$ cat config.mk
export PLATFORM = asap7
export DESIGN_NAME = clk_div_sequencer
export DESIGN_NICKNAME = d
export VERILOG_FILES = /design/src/rtl/clk_div_pkg.sv /design/src/rtl/clk_div_core.sv /design/src/rtl/clk_div_sequencer.sv
export SDC_FILE = /design/constraint.sdc
export NUM_CORES = 1
export LEC_CHECK = 0
export BUFFER_PORTS_ARGS = -buffer_cell BUFx2_ASAP7_75t_R
export CAP_MARGIN = 10
export CORE_ASPECT_RATIO = 0.5
export CORE_MARGIN = 1.2
export CORE_UTILIZATION = 61
export CORNER = TC
export CTS_BUF_LIST = BUFx8_ASAP7_75t_R
export DETAILED_ROUTE_END_ITERATION = 10
export MAX_ROUTING_LAYER = M5
export PLACE_DENSITY = 0.84
export SETUP_SLACK_MARGIN = 40.0
export SYNTH_ARGS = -nofsm -noshare
export SYNTH_HDL_FRONTEND = slang
export SYNTH_SLANG_ARGS = --single-unit
export TNS_END_PERCENT = 1
$ cat constraint.sdc
# times in ps, capacitances in fF
create_clock -name clk_in -period 470 [get_ports clk_in]
set_clock_uncertainty 15 [all_clocks]
set_input_delay 141 -clock clk_in [delete_from_list [all_inputs] [get_ports clk_in]]
set_output_delay 141 -clock clk_in [all_outputs]
set_load 1 [all_outputs]
$ cat src/rtl/clk_div_pkg.sv
// Shared definitions for the runtime-programmable clock divider.
package clk_div_pkg;

    // Controller FSM state encoding
    localparam logic [1:0] OFF   = 2'd0;
    localparam logic [1:0] RUN   = 2'd1;
    localparam logic [1:0] PEND  = 2'd2;
    localparam logic [1:0] DRAIN = 2'd3;

    // Smallest divisor the controller will accept
    localparam int MIN_DIV = 2;

endpackage

$ cat src/rtl/clk_div_core.sv
// Period counter and 50% duty clock generation for even and odd divisors.
module clk_div_core
    import clk_div_pkg::*;
#(
    parameter int DIV_W = 8
) (
    input  logic             clk,
    input  logic             reset,
    input  logic             run,
    input  logic             run_nxt,
    input  logic [DIV_W-1:0] cur_div,
    output logic             bnd,
    output logic             tick,
    output logic             clk_out
);

    logic [DIV_W-1:0] cnt;
    logic [DIV_W-1:0] cnt_nxt;
    logic             p;
    logic             n;

    // ceil(d/2) in DIV_W bits; cannot overflow because d <= 2**DIV_W-1
    function automatic logic [DIV_W-1:0] ceil_half(input logic [DIV_W-1:0] d);
        return (d >> 1) + {{(DIV_W-1){1'b0}}, d[0]};
    endfunction

    assign bnd = run && (cnt == cur_div - DIV_W'(1));

    // Next counter value: count while running, wrap at the boundary, hold 0 when stopped
    always_comb begin
        cnt_nxt = '0;
        if (run && !bnd) begin
            cnt_nxt = cnt + DIV_W'(1);
        end
    end

    // Counter, high-phase flop and tick are computed from the next count so they align with cnt
    always_ff @(posedge clk) begin
        if (!reset) begin
            cnt  <= '0;
            p    <= 1'b0;
            tick <= 1'b0;
        end else begin
            cnt  <= cnt_nxt;
            p    <= run_nxt && (cnt_nxt < ceil_half(cur_div));
            tick <= run_nxt && (cnt_nxt == '0);
        end
    end

    // Half-cycle delayed copy of p; ANDing with it trims odd high phases to N/2
    always_ff @(negedge clk) begin
        if (!reset) begin
            n <= 1'b0;
        end else begin
            n <= p;
        end
    end

    // Flop-only output: even divisors use p directly, odd ones the overlap of p and n
    assign clk_out = cur_div[0] ? (p & n) : p;

endmodule

$ cat src/rtl/clk_div_sequencer.sv
// Divider controller: owns the divisor, handles req/ack changes at period boundaries.
module clk_div_sequencer
    import clk_div_pkg::*;
#(
    parameter int DIV_W   = 8,
    parameter int DEF_DIV = 5
) (
    input  logic             clk_in,
    input  logic             reset,
    input  logic             enable,
    input  logic             div_req,
    input  logic [DIV_W-1:0] div_val,
    output logic             div_ack,
    output logic             div_err,
    output logic             busy,
    output logic [DIV_W-1:0] cur_div,
    output logic             tick,
    output logic             clk_out
);

    logic [1:0]       state;
    logic [1:0]       state_nxt;
    logic [DIV_W-1:0] pending;
    logic             bnd;
    logic             req_take;
    logic             req_bad;
    logic             req_ok;

    // State register
    always_ff @(posedge clk_in) begin
        if (!reset) begin
            state <= OFF;
        end else begin
            state <= state_nxt;
        end
    end

    // Next-state logic; a valid request in RUN wins over a simultaneous stop
    always_comb begin
        state_nxt = state;
        unique case (state)
            OFF:     if (enable) state_nxt = RUN;
            RUN:     if (req_ok) state_nxt = PEND;
                     else if (!enable) state_nxt = DRAIN;
            PEND:    if (bnd) state_nxt = enable ? RUN : OFF;
            DRAIN:   if (enable) state_nxt = RUN;
                     else if (bnd) state_nxt = OFF;
            default: state_nxt = OFF;
        endcase
    end

    // Outputs and request qualification decoded from the current state
    always_comb begin
        busy     = (state == PEND);
        req_take = div_req && !busy && ((state == OFF) || (state == RUN));
        req_bad  = req_take && (div_val < DIV_W'(MIN_DIV));
        req_ok   = req_take && !req_bad;
    end

    // Divisor, pending value and handshake pulses
    always_ff @(posedge clk_in) begin
        if (!reset) begin
            cur_div <= DIV_W'(DEF_DIV);
            pending <= '0;
            div_ack <= 1'b0;
            div_err <= 1'b0;
        end else begin
            div_ack <= ((state == OFF) && req_ok) || ((state == PEND) && bnd);
            div_err <= req_bad;
            if ((state == OFF) && req_ok) begin
                cur_div <= div_val;
            end else if ((state == PEND) && bnd) begin
                cur_div <= pending;
            end
            if ((state == RUN) && req_ok) begin
                pending <= div_val;
            end
        end
    end

    clk_div_core #(
        .DIV_W(DIV_W)
    ) u_core (
        .clk     (clk_in),
        .reset   (reset),
        .run     (state != OFF),
        .run_nxt (state_nxt != OFF),
        .cur_div (cur_div),
        .bnd     (bnd),
        .tick    (tick),
        .clk_out (clk_out)
    );

endmodule
== Word-level counts from Yosys, hierarchy flattened ==
Cells that the tools add are included.

* Bits in registers: 31
* Input port bits: 12
* Logic and storage cells: 52

* $add $sub $neg: 3
* $lt $le $gt $ge: 2
* Eq/ne operators: 4
* Mux-type cells: 12
* Bitwise operators: 1
* Reductions and logical operators: 21

{| class="wikitable"
|+ Operator list
! cell !! number
|-
| $mux 8 || 3
|-
| $mux 2 || 6
|-
| $logic_and 1x1->1 || 11
|-
| $add 7x1->8 || 1
|-
| $add 8x1->8 const B || 1
|-
| $eq 8x8->1 || 1
|-
| $logic_not 8->1 || 1
|-
| $lt 8x2->1 const B || 1
|-
| $lt 8x8->1 || 1
|-
| $pmux 2 s4 || 1
|-
| $sub 8x1->8 const B || 1
|-
| $reduce_bool 2->1 || 3
|-
| $eq 2x2->1 const B || 2
|-
| $logic_not 1->1 || 3
|-
| $eq 2x1->1 const B || 1
|-
| $logic_not 2->1 || 1
|-
| $logic_or 1x1->1 || 2
|-
| $mux 1 || 2
|-
| $and 1x1->1 || 1
|}

== Depth between registers and ports, before layout ==
Gate-level depths: netlist of the first run.

* Depth after elaboration: 11
* Depth in mapped cells: 10
* Gate-level depth less buffers: 8

== Cells and area by module ==
From an unflattened synthesis of the first run, not the netlist that was laid out.

* Cells, all modules: 260
* Area total of the unflattened synthesis: 33.724 sq um

{| class="wikitable"
|+ Modules (own cells, without submodules)
! module !! times used !! cells each !! area an instance (sq um) !! sequential area each (sq um)
|-
| clk_div_core || 1 || 147 || 19.450 || 3.208
|-
| clk_div_sequencer || 1 || 113 || 14.274 || 5.832
|}

==> summary.txt, run 1 <==
Yosys
  – Post-Syn Area per Cell: 0.128 um^2
  – Async S/R FF share, synth: 0
  – Synth top area share: 0.293
  – Synth Warn #: 1
  – Synth cell types: 44
  – Mapped Nets: 245
  – Register bit total from synthesis: 31
  – Post-Syn Area: 29.8 um^2
  – Synth Flop Type: DFFHQNx1
  – Yosys top cell by area: DFFHQNx1
  – Synth area leaders: DFFHQNx1 (29%), OA211x2 (8.2%), NAND2x1 (7.3%), OA21x2 (5.5%), XNOR2x2 (5.4%)
  – Synth Instances: 233
  – Sequential element share of the synthesized area: 0.303

Power
  – Psw: 72.3 uW
  – Sw Share: 0.309
  – Total power: 234 uW
  – Internal: 162 uW
  – Clock share of power: 0.300
  – Peak supply drop: 0.00273 V
  – Power per cell area: 7130 nW/um^2
  – Leakage: 30.9 nW
  – Logic gate share of total power: 0.281
  – Flop pwr share: 0.419

Hold path
  – Hold Path Depth: 1
  – Min-delay src: state[1]$_SDFF_PN0_
  – Worst Hold Path EP: div_err$_SDFF_PN0_
  – Hold/Removal Path Class: reg -> reg

Cells and area
  – Share of cells above drive strength 1: 0.446
  – Ant diodes: 0
  – Final core occ: 0.729
  – Post-route design area: 32.9 um^2
  – Layout overhead on the synthesized area: 10.2%
  – Commonest non-fill, non-tap cell in the layout: DFFHQNx1
  – Fin cells: 292
  – Most frequent cells in the layout: DFFHQNx1 (30), NAND2x1 (25), BUFx2 (23)
  – Final Net Count: 269

Route
  – DRT Pass-1 Iters: 4
  – Final wirelength: 537 um
  – WL/cell: 1.84 um
  – Vias per cell: 7.40
  – DRC: 0
  – Via Count: 2162
  – Routed Antenna Nets: 0
  – DR iter-0 viols: 45

Setup path
  – Crit. End Element: output port
  – CP Launch Type: register
  – Worst EP required: 314 ps
  – Buf/Inv on CP: 1
  – CP arrival: 378 ps
  – Worst Path Max Fanout: 1
  – Reg2reg setup slack: 54 ps
  – R2r startpoint: cur_div[0]$_SDFFE_PN1P_
  – CP peak stage delay: 57 ps
  – Crit path cell chain: AOI21x1 -> BUFx3
  – R2R Path End: cur_div[1]$_SDFFE_PN0P_
  – Cell family with most CP delay: flip-flops
  – CP Class: reg -> out
  – Reg2Reg Depth: 8
  – Slowest stage cell, crit path: DFFLQNx1

Timing
  – Finish-stage setup viols: 1
  – Max Slew Vio Count: 0
  – Setup TNS: -64.0 ps
  – Final hold violations: 0
  – Max-slew headroom: 0.670
  – Unrepaired setup endpoints after global routing: true
  – Setup WS post-layout: -64.0 ps
  – Worst-Margin Slew: 106 ps

Clock tree
  – Post-CTS sizing: 1
  – # clock sinks: 31
  – Max H-tree Level: 2
  – Reg clk slew, reported paths: 15 ps
  – Clock latency on the worst-skew pair: 47 ps
  – CTS tree: built
  – CTS Buf Count: 5
  – Root Driver: BUFx8
  – Post-CTS Hold Buffers: 0
  – Clock buffer depth: 2
  – # Post-CTS Setup Buffers: 0

Placed design
  – Detailed placer's ending HPWL: 404 um
  – Port Buf Inserts: 24
  – Cell total after placement: 284
  – Post-DP Area: 31.8 um^2
  – Final GP Congestion: 0.597

Floorplanning
  – Initial Util: 0.662
  – Core Region: 45.1 um^2
  – Row count: 17
  – Boundary pin count: 25
  – Chip width: 12.3 um
  – Die area: 90.3 um^2
  – Chip height: 7.35 um

GRT
  – Largest net degree at the start of global routing: 26
  – Vias in the first global route: 1999
  – First-pass GRT wire length: 900 um
  – Gr ovfl total: 0
  – Aggregate global-route resource usage: 0.101

Run
  – Max-cap violations: 0

Outcome
  – Status: finished, violations left
  – Violated checks: negative setup slack
[power groups by stage]
stage,combinational (mW),sequential [mW],clock [mW]
after floorplan,0.0622,0.0960,0
after global placement,0.0645,0.100,0
after detailed placement,0.0654,0.101,0
after CTS,0.0658,0.0983,0.0708
after global routing,0.0693,0.0988,0.0735
final,0.0658,0.0982,0.0703
[cells by family after synthesis]
family,after synthesis,synth area share
and+or+nand+nor,83,0.263
AOI/OAI and AO/OA,66,0.255
adders and majority gates,2,0.00879
DFF,31,0.303
xor gates and xnor gates,18,0.0972
buffers and inverters,33,0.0733
[synth_stat cells, types with 4 or more instances]
master / count
OAI21x1: 4
BUFx2: 5
OR3x1: 9
OA21x2: 16
AND3x1: 9
OR4x1: 6
OA211x2: 21
XNOR2x2: 10
DFFHQNx1: 30
NOR2x1: 14
INVx1: 19
XOR2x2: 7
NAND2x1: 25
AO21x1: 11
AND2x2: 7
[area by class of cell]
type | instances | area (um^2)
Clock buffer | 5 | 0.875
Inverter | 22 | 1.01
Timing Repair Buffer | 28 | 2.11
Fill cell | 240 | 12.2
Clock inverter | 3 | 0.233
Tap cell | 34 | 0.991
Multi-Input combinational cell | 169 | 18.6
Sequential cell | 31 | 9.04
[state kept, by name (all words and copies together), names as in the netlist]
| name | cells |
|---|---|
| u_core.tick | 1 |
| state | 2 |
| pending | 8 |
| u_core.n | 1 |
| u_core.p | 1 |
| cur_div | 8 |
| div_err | 1 |
| u_core.cnt | 8 |
| div_ack | 1 |
[stage by stage]
stage	hold WS, ps	setup WS (ps)
3_3_place_gp	56.9	-7.81
3_5_place_dp	57.4	-9.18
5_1_grt	61.3	-69.5
2_1_floorplan	50.9	12.0
4_1_cts	57.8	-64.1
6_report	57.4	-64.0
[worst reg2reg max path, stage delays in order, from the launching register on]
cell	delay (ps)
DFFHQNx1	95
AND4x2	60
AND2x4	25
XNOR2x1	21
AND5x2	44
AND3x1	32
OA21x2	51
OA211x2	41
OA21x2	22
[worst max path at each step]
| stage | start | end | slack, ps | cells after the start |
|---|---|---|---|---|
| after floorplan | u_core.n$_SDFF_NN0_ | clk_out | 12 | 1 |
| after global placement | u_core.n$_SDFF_NN0_ | clk_out | -8 | 2 |
| after detailed placement | u_core.n$_SDFF_NN0_ | clk_out | -9 | 2 |
| after CTS | u_core.n$_SDFF_NN0_ | clk_out | -64 | 2 |
| after global routing | u_core.n$_SDFF_NN0_ | clk_out | -70 | 2 |
| final | u_core.n$_SDFF_NN0_ | clk_out | -64 | 2 |
[routing by layer]
layer / track usage / routed length, um
M5: 0.0188 / 12
M3: 0.146 / 240
M7: - / 0
M2: 0.184 / 238
M6: - / 0
M4: 0.0252 / 46
Power figures use the tool's default switching activity.
==> run 2: changes to the inputs <==
==> constraint.sdc (replaced) <==
# times in ps, capacitances in fF
create_clock -name clk_in -period 584 [get_ports clk_in]
set_clock_uncertainty 15 [all_clocks]
set_input_delay 175.2 -clock clk_in [delete_from_list [all_inputs] [get_ports clk_in]]
set_output_delay 175.2 -clock clk_in [all_outputs]
set_load 1 [all_outputs]
==> summary.txt, run 2 (same netlist as run 1, synthesis figures left out) <==
Cells and area
  – Share of cells above drive strength 1: 0.438
  – Commonest non-fill, non-tap cell in the layout: DFFHQNx1
  – Most frequent cells in the layout: DFFHQNx1 (30), NAND2x1 (25), BUFx2 (23)
  – Ant diodes: 0
  – Fin cells: 290
  – Final Net Count: 267
  – Layout overhead on the synthesized area: 9.43%
  – Biggest regs: cur_div: 8 flops, pending: 8 flops, u_core.cnt: 8 flops
  – Fillers: 235
  – Final core occ: 0.724

Route
  – WL/cell: 1.84 um
  – DRT Pass-1 Iters: 3
  – DR iter-0 viols: 67
  – Final wirelength: 534 um
  – Vias per cell: 7.54
  – Routed Antenna Nets: 0
  – M4 routed WL: 53 um
  – M2 Routed Length: 229 um
  – WL M3: 238 um
  – Via Count: 2186
  – DRC: 0

Clock tree
  – Clock latency on the worst-skew pair: 47 ps
  – Root Driver: BUFx8
  – # clock sinks: 31
  – CTS tree: built
  – CTS Buf Count: 5
  – Max H-tree Level: 2
  – Clock buffer depth: 2
  – # Post-CTS Setup Buffers: 0
  – Post-CTS Hold Buffers: 0
  – Reg clk slew, reported paths: 15 ps

Floorplanning
  – Chip width: 12.3 um
  – Die area: 90.3 um^2
  – Boundary pin count: 25
  – Core Region: 45.1 um^2
  – Initial Util: 0.662
  – Row count: 17
  – Chip height: 7.35 um

Timing
  – Finish-stage setup viols: 1
  – Setup TNS: -39.3 ps
  – Max-slew headroom: 0.552
  – Setup WS post-layout: -39.3 ps
  – Final hold violations: 0
  – Max Slew Vio Count: 0
  – Worst-Margin Slew: 143 ps
  – Hold Slack: 59.0 ps
  – Unrepaired setup endpoints after global routing: true

GRT
  – M2 usage: 0.190
  – Largest net degree at the start of global routing: 26
  – Gr ovfl total: 0
  – M4 Use GR: 0.0230
  – Vias in the first global route: 1953
  – Aggregate global-route resource usage: 0.102
  – M3 Track Usage GR: 0.144
  – First-pass GRT wire length: 905 um
  – Top Usage Layer GRT: M2

Outcome
  – Status: finished, violations left
  – Violated checks: negative setup slack

Hold path
  – Min-delay src: state[1]$_SDFF_PN0_
  – Hold/Removal Path Class: reg -> reg
  – Hold Path Depth: 1

Setup path
  – Crit path cell chain: AOI21x1 -> BUFx3
  – CP Class: reg -> out
  – R2r startpoint: cur_div[0]$_SDFFE_PN1P_
  – CP arrival: 433 ps
  – CP Launch Type: register
  – Worst EP required: 394 ps
  – Crit. End Element: output port
  – CP peak stage delay: 57 ps
  – Worst Path Max Fanout: 1
  – Slowest stage cell, crit path: DFFLQNx1
  – CP Launch Point: u_core.n$_SDFF_NN0_
  – Reg2Reg Depth: 8

Placed design
  – Detailed placer's ending HPWL: 401 um
  – Final GP Congestion: 0.588
  – Dpl ws: 14.7 ps
  – Cell total after placement: 282
  – Port Buf Inserts: 24

Power
  – Leakage: 30.5 nW
  – Power per cell area: 5710 nW/um^2
  – Peak supply drop: 0.00188 V

Run
  – Max-cap violations: 0
run 2: changes by cell type in the layout (fill, tap and decap cells not counted), sizes merged:
cell,previous run,this run
BUF,33,31
run 2: final timing paths:
check | endpoint | slack, ps
worst max-delay path | clk_out | -39
worst min-delay path | div_err$_SDFF_PN0_ | 59
worst max register to register | cur_div[1]$_SDFFE_PN0P_ | 167
worst min register to register | div_err$_SDFF_PN0_ | 59
run 2: critical path: cells and delay by family, from the launching register on:
| family | cells | cell delay, ps |
|---|---|---|
| AO/OA/AOI/OAI | 1 | 14 |
| flip-flops | 1 | 57 |
| buffers and inverters | 1 | 19 |
run 2: final cells by class:
type | instances | area, um^2 | share of cell area
clock inverters | 3 | 0.190 | 0.00580
clock buffers | 5 | 0.875 | 0.0268
flip-flops and latches | 31 | 9.04 | 0.277
repair buffers | 26 | 1.94 | 0.0594
well taps | 34 | 0.991 | 0.0304
inverters | 22 | 1.01 | 0.0308
multi-input cells | 169 | 18.6 | 0.570
run 2: what timing repair did:
item,CTS,global route
resized for setup,1,0
endpoints found under the setup margin,1,1
hold endpoints to repair,0,0
run 2: power by group:
| group | total (mW) | switching, mW | internal [mW] | leakage [nW] |
|---|---|---|---|---|
| Clock | 0.0546 | 0.0239 | 0.0306 | 1.37 |
| Combinational | 0.0528 | 0.0249 | 0.0279 | 22.2 |
| Sequential | 0.0790 | 0.00801 | 0.0710 | 6.89 |
| Total | 0.186 | 0.0568 | 0.129 | 30.5 |
run 2: per-stage QoR:
step	cell area, um^2	power (mW)
final	32.7	0.186
after global routing	32.7	0.192
after CTS	32.7	0.187
after detailed placement	31.6	0.133
after global placement	31.6	0.132
after floorplan	29.8	0.127
run 2: metal layers:
metal / vias to the layer above / part of all wire
M7: - / 0
M3: 138 / 0.45
M5: 0 / 0.022
M2: 1167 / 0.43
M1: 862 / -
M4: 19 / 0.099
M6: 0 / 0
==> run 3: changes to the inputs <==
--- a/config.mk
+++ b/config.mk
@@ -13,8 +13,7 @@
 export CORNER = TC
 export CTS_BUF_LIST = BUFx8_ASAP7_75t_R
 export DETAILED_ROUTE_END_ITERATION = 10
-export MAX_ROUTING_LAYER = M5
-export PLACE_DENSITY = 0.84
+export PLACE_DENSITY = 0.94
 export SETUP_SLACK_MARGIN = 40.0
 export SYNTH_ARGS = -nofsm -noshare
 export SYNTH_HDL_FRONTEND = slang
==> summary.txt, run 3 (same netlist as run 1, synthesis figures left out) <==
Clock tree
  – Root Driver: BUFx8
  – CTS Buf Count: 5
  – # Post-CTS Setup Buffers: 0
  – Max H-tree Level: 2
  – CTS tree: built
  – Clock latency on the worst-skew pair: 48 ps
  – Reg clk slew, reported paths: 16 ps
  – Clock buffer depth: 2
  – # clock sinks: 31
  – Post-CTS Hold Buffers: 0

Route
  – Vias per cell: 7.66
  – Final wirelength: 524 um
  – DRC: 0
  – WL/cell: 1.81 um
  – DRT Pass-1 Iters: 4
  – Via Count: 2221
  – DR iter-0 viols: 35
  – Routed Antenna Nets: 0

Hold path
  – Hold Path Depth: 1
  – Worst Hold Path EP: div_err$_SDFF_PN0_
  – Hold/Removal Path Class: reg -> reg
  – Min-delay src: state[1]$_SDFF_PN0_

Setup path
  – CP Class: reg -> out
  – Slowest stage cell, crit path: DFFLQNx1
  – CP peak stage delay: 57 ps
  – R2r startpoint: cur_div[0]$_SDFFE_PN1P_
  – Cell family with most CP delay: flip-flops
  – Worst Path Max Fanout: 1
  – Crit path cell chain: AOI21x1 -> BUFx3
  – CP arrival: 434 ps
  – Reg2Reg Depth: 8
  – Worst EP required: 394 ps
  – CP Launch Point: u_core.n$_SDFF_NN0_
  – Crit. End Element: output port
  – CP Launch Type: register
  – Buf/Inv on CP: 1
  – Reg2reg setup slack: 167 ps
  – R2R Path End: cur_div[0]$_SDFFE_PN1P_

Placed design
  – Final GP Congestion: 0.553
  – Dpl ws: 14.4 ps
  – Port Buf Inserts: 24
  – Detailed placer's ending HPWL: 387 um

Floorplanning
  – Die area: 90.3 um^2
  – Chip width: 12.3 um
  – Boundary pin count: 25
  – Initial Util: 0.662
  – Row count: 17
  – Chip height: 7.35 um
  – Core Region: 45.1 um^2

Run
  – Max-cap violations: 0

Cells and area
  – Ant diodes: 0
  – Fillers: 200
  – Share of cells above drive strength 1: 0.441
  – Layout overhead on the synthesized area: 9.58%
  – Most frequent cells in the layout: DFFHQNx1 (30), NAND2x1 (25), BUFx2 (23)
  – Commonest non-fill, non-tap cell in the layout: DFFHQNx1
  – Final Net Count: 267
  – Biggest regs: cur_div: 8 flops, pending: 8 flops, u_core.cnt: 8 flops

GRT
  – Gr ovfl total: 0
  – Vias in the first global route: 1994
  – Aggregate global-route resource usage: 0.0747
  – Largest net degree at the start of global routing: 26
  – First-pass GRT wire length: 873 um

Power
  – Sw Share: 0.310
  – Leakage: 30.6 nW
  – Internal: 130 uW
  – Logic gate share of total power: 0.279
  – Flop pwr share: 0.419
  – Power per cell area: 5770 nW/um^2
  – Clock share of power: 0.302
  – Peak supply drop: 0.00255 V
  – Psw: 58.5 uW

Timing
  – Final hold violations: 0
  – Worst-Margin Slew: 144 ps
  – Setup WS post-layout: -39.9 ps
  – Finish-stage setup viols: 1
  – Setup TNS: -39.9 ps
  – Unrepaired setup endpoints after global routing: true
  – Max Slew Vio Count: 0
  – Max-slew headroom: 0.551

Outcome
  – Violated checks: negative setup slack
  – Status: finished, violations left
run 3: power by group through the flow:
stage               registers [mW]  logic, mW  clock network (mW)
floorplan                   0.0773     0.0501                   0
global placement            0.0807     0.0514                   0
detailed placement          0.0809     0.0520                   0
CTS                         0.0790     0.0525              0.0574
global route                0.0795     0.0551              0.0598
finish                      0.0790     0.0525              0.0570
run 3: metrics by stage:
stage / instance area, um^2 / cells / hold slack (ps) / total power, mW / utilization
4_1_cts: 32.7 / 290 / 57.7 / 0.189 / 0.725
6_report: 32.7 / 290 / 57.0 / 0.189 / 0.725
3_3_place_gp: 31.6 / 282 / 56.4 / 0.132 / 0.700
2_1_floorplan: 29.8 / 233 / 50.9 / 0.127 / -
5_1_grt: 32.7 / 290 / 60.0 / 0.194 / 0.725
3_5_place_dp: 31.6 / 282 / 57.3 / 0.133 / 0.700
run 3: timing repair:
| item | CTS | global route |
|---|---|---|
| endpoints found under the setup margin | 1 | 1 |
| hold endpoints to repair | 0 | 0 |
| resized for setup | 1 | 0 |
run 3: routing by layer:
metal  GRT usage  wire, um  vias up
M7             0         0        -
M5        0.0227        14        0
M4        0.0252        56       20
M2         0.167       209     1199
M6             0         0        0
M1             -         -      861
M3         0.148       243      141
run 3: area by class of cell:
type                       count  area (um^2)  share of cell area
clock buffer                   5        0.875              0.0267
clock inverter                 3        0.233             0.00713
inverter                      22         1.01              0.0308
multi-input combinational    169         18.6               0.569
sequential                    31         9.04               0.276
tap                           34        0.991              0.0303
timing repair buffer          26         1.94              0.0593
run 3: worst max-delay path by stage:
stage / cells past startpoint / end
2_1_floorplan: 1 / clk_out
3_3_place_gp: 2 / clk_out
3_5_place_dp: 2 / clk_out
4_1_cts: 2 / clk_out
5_1_grt: 2 / clk_out
6_report: 2 / clk_out
run 3: worst reg2reg max path: cells and delay by family, from the launching register on:
| kind | cells | stage delay, ps |
|---|---|---|
| DFF | 1 | 94 |
| AOI/OAI and AO/OA | 3 | 119 |
| and+or+nand+nor | 5 | 186 |
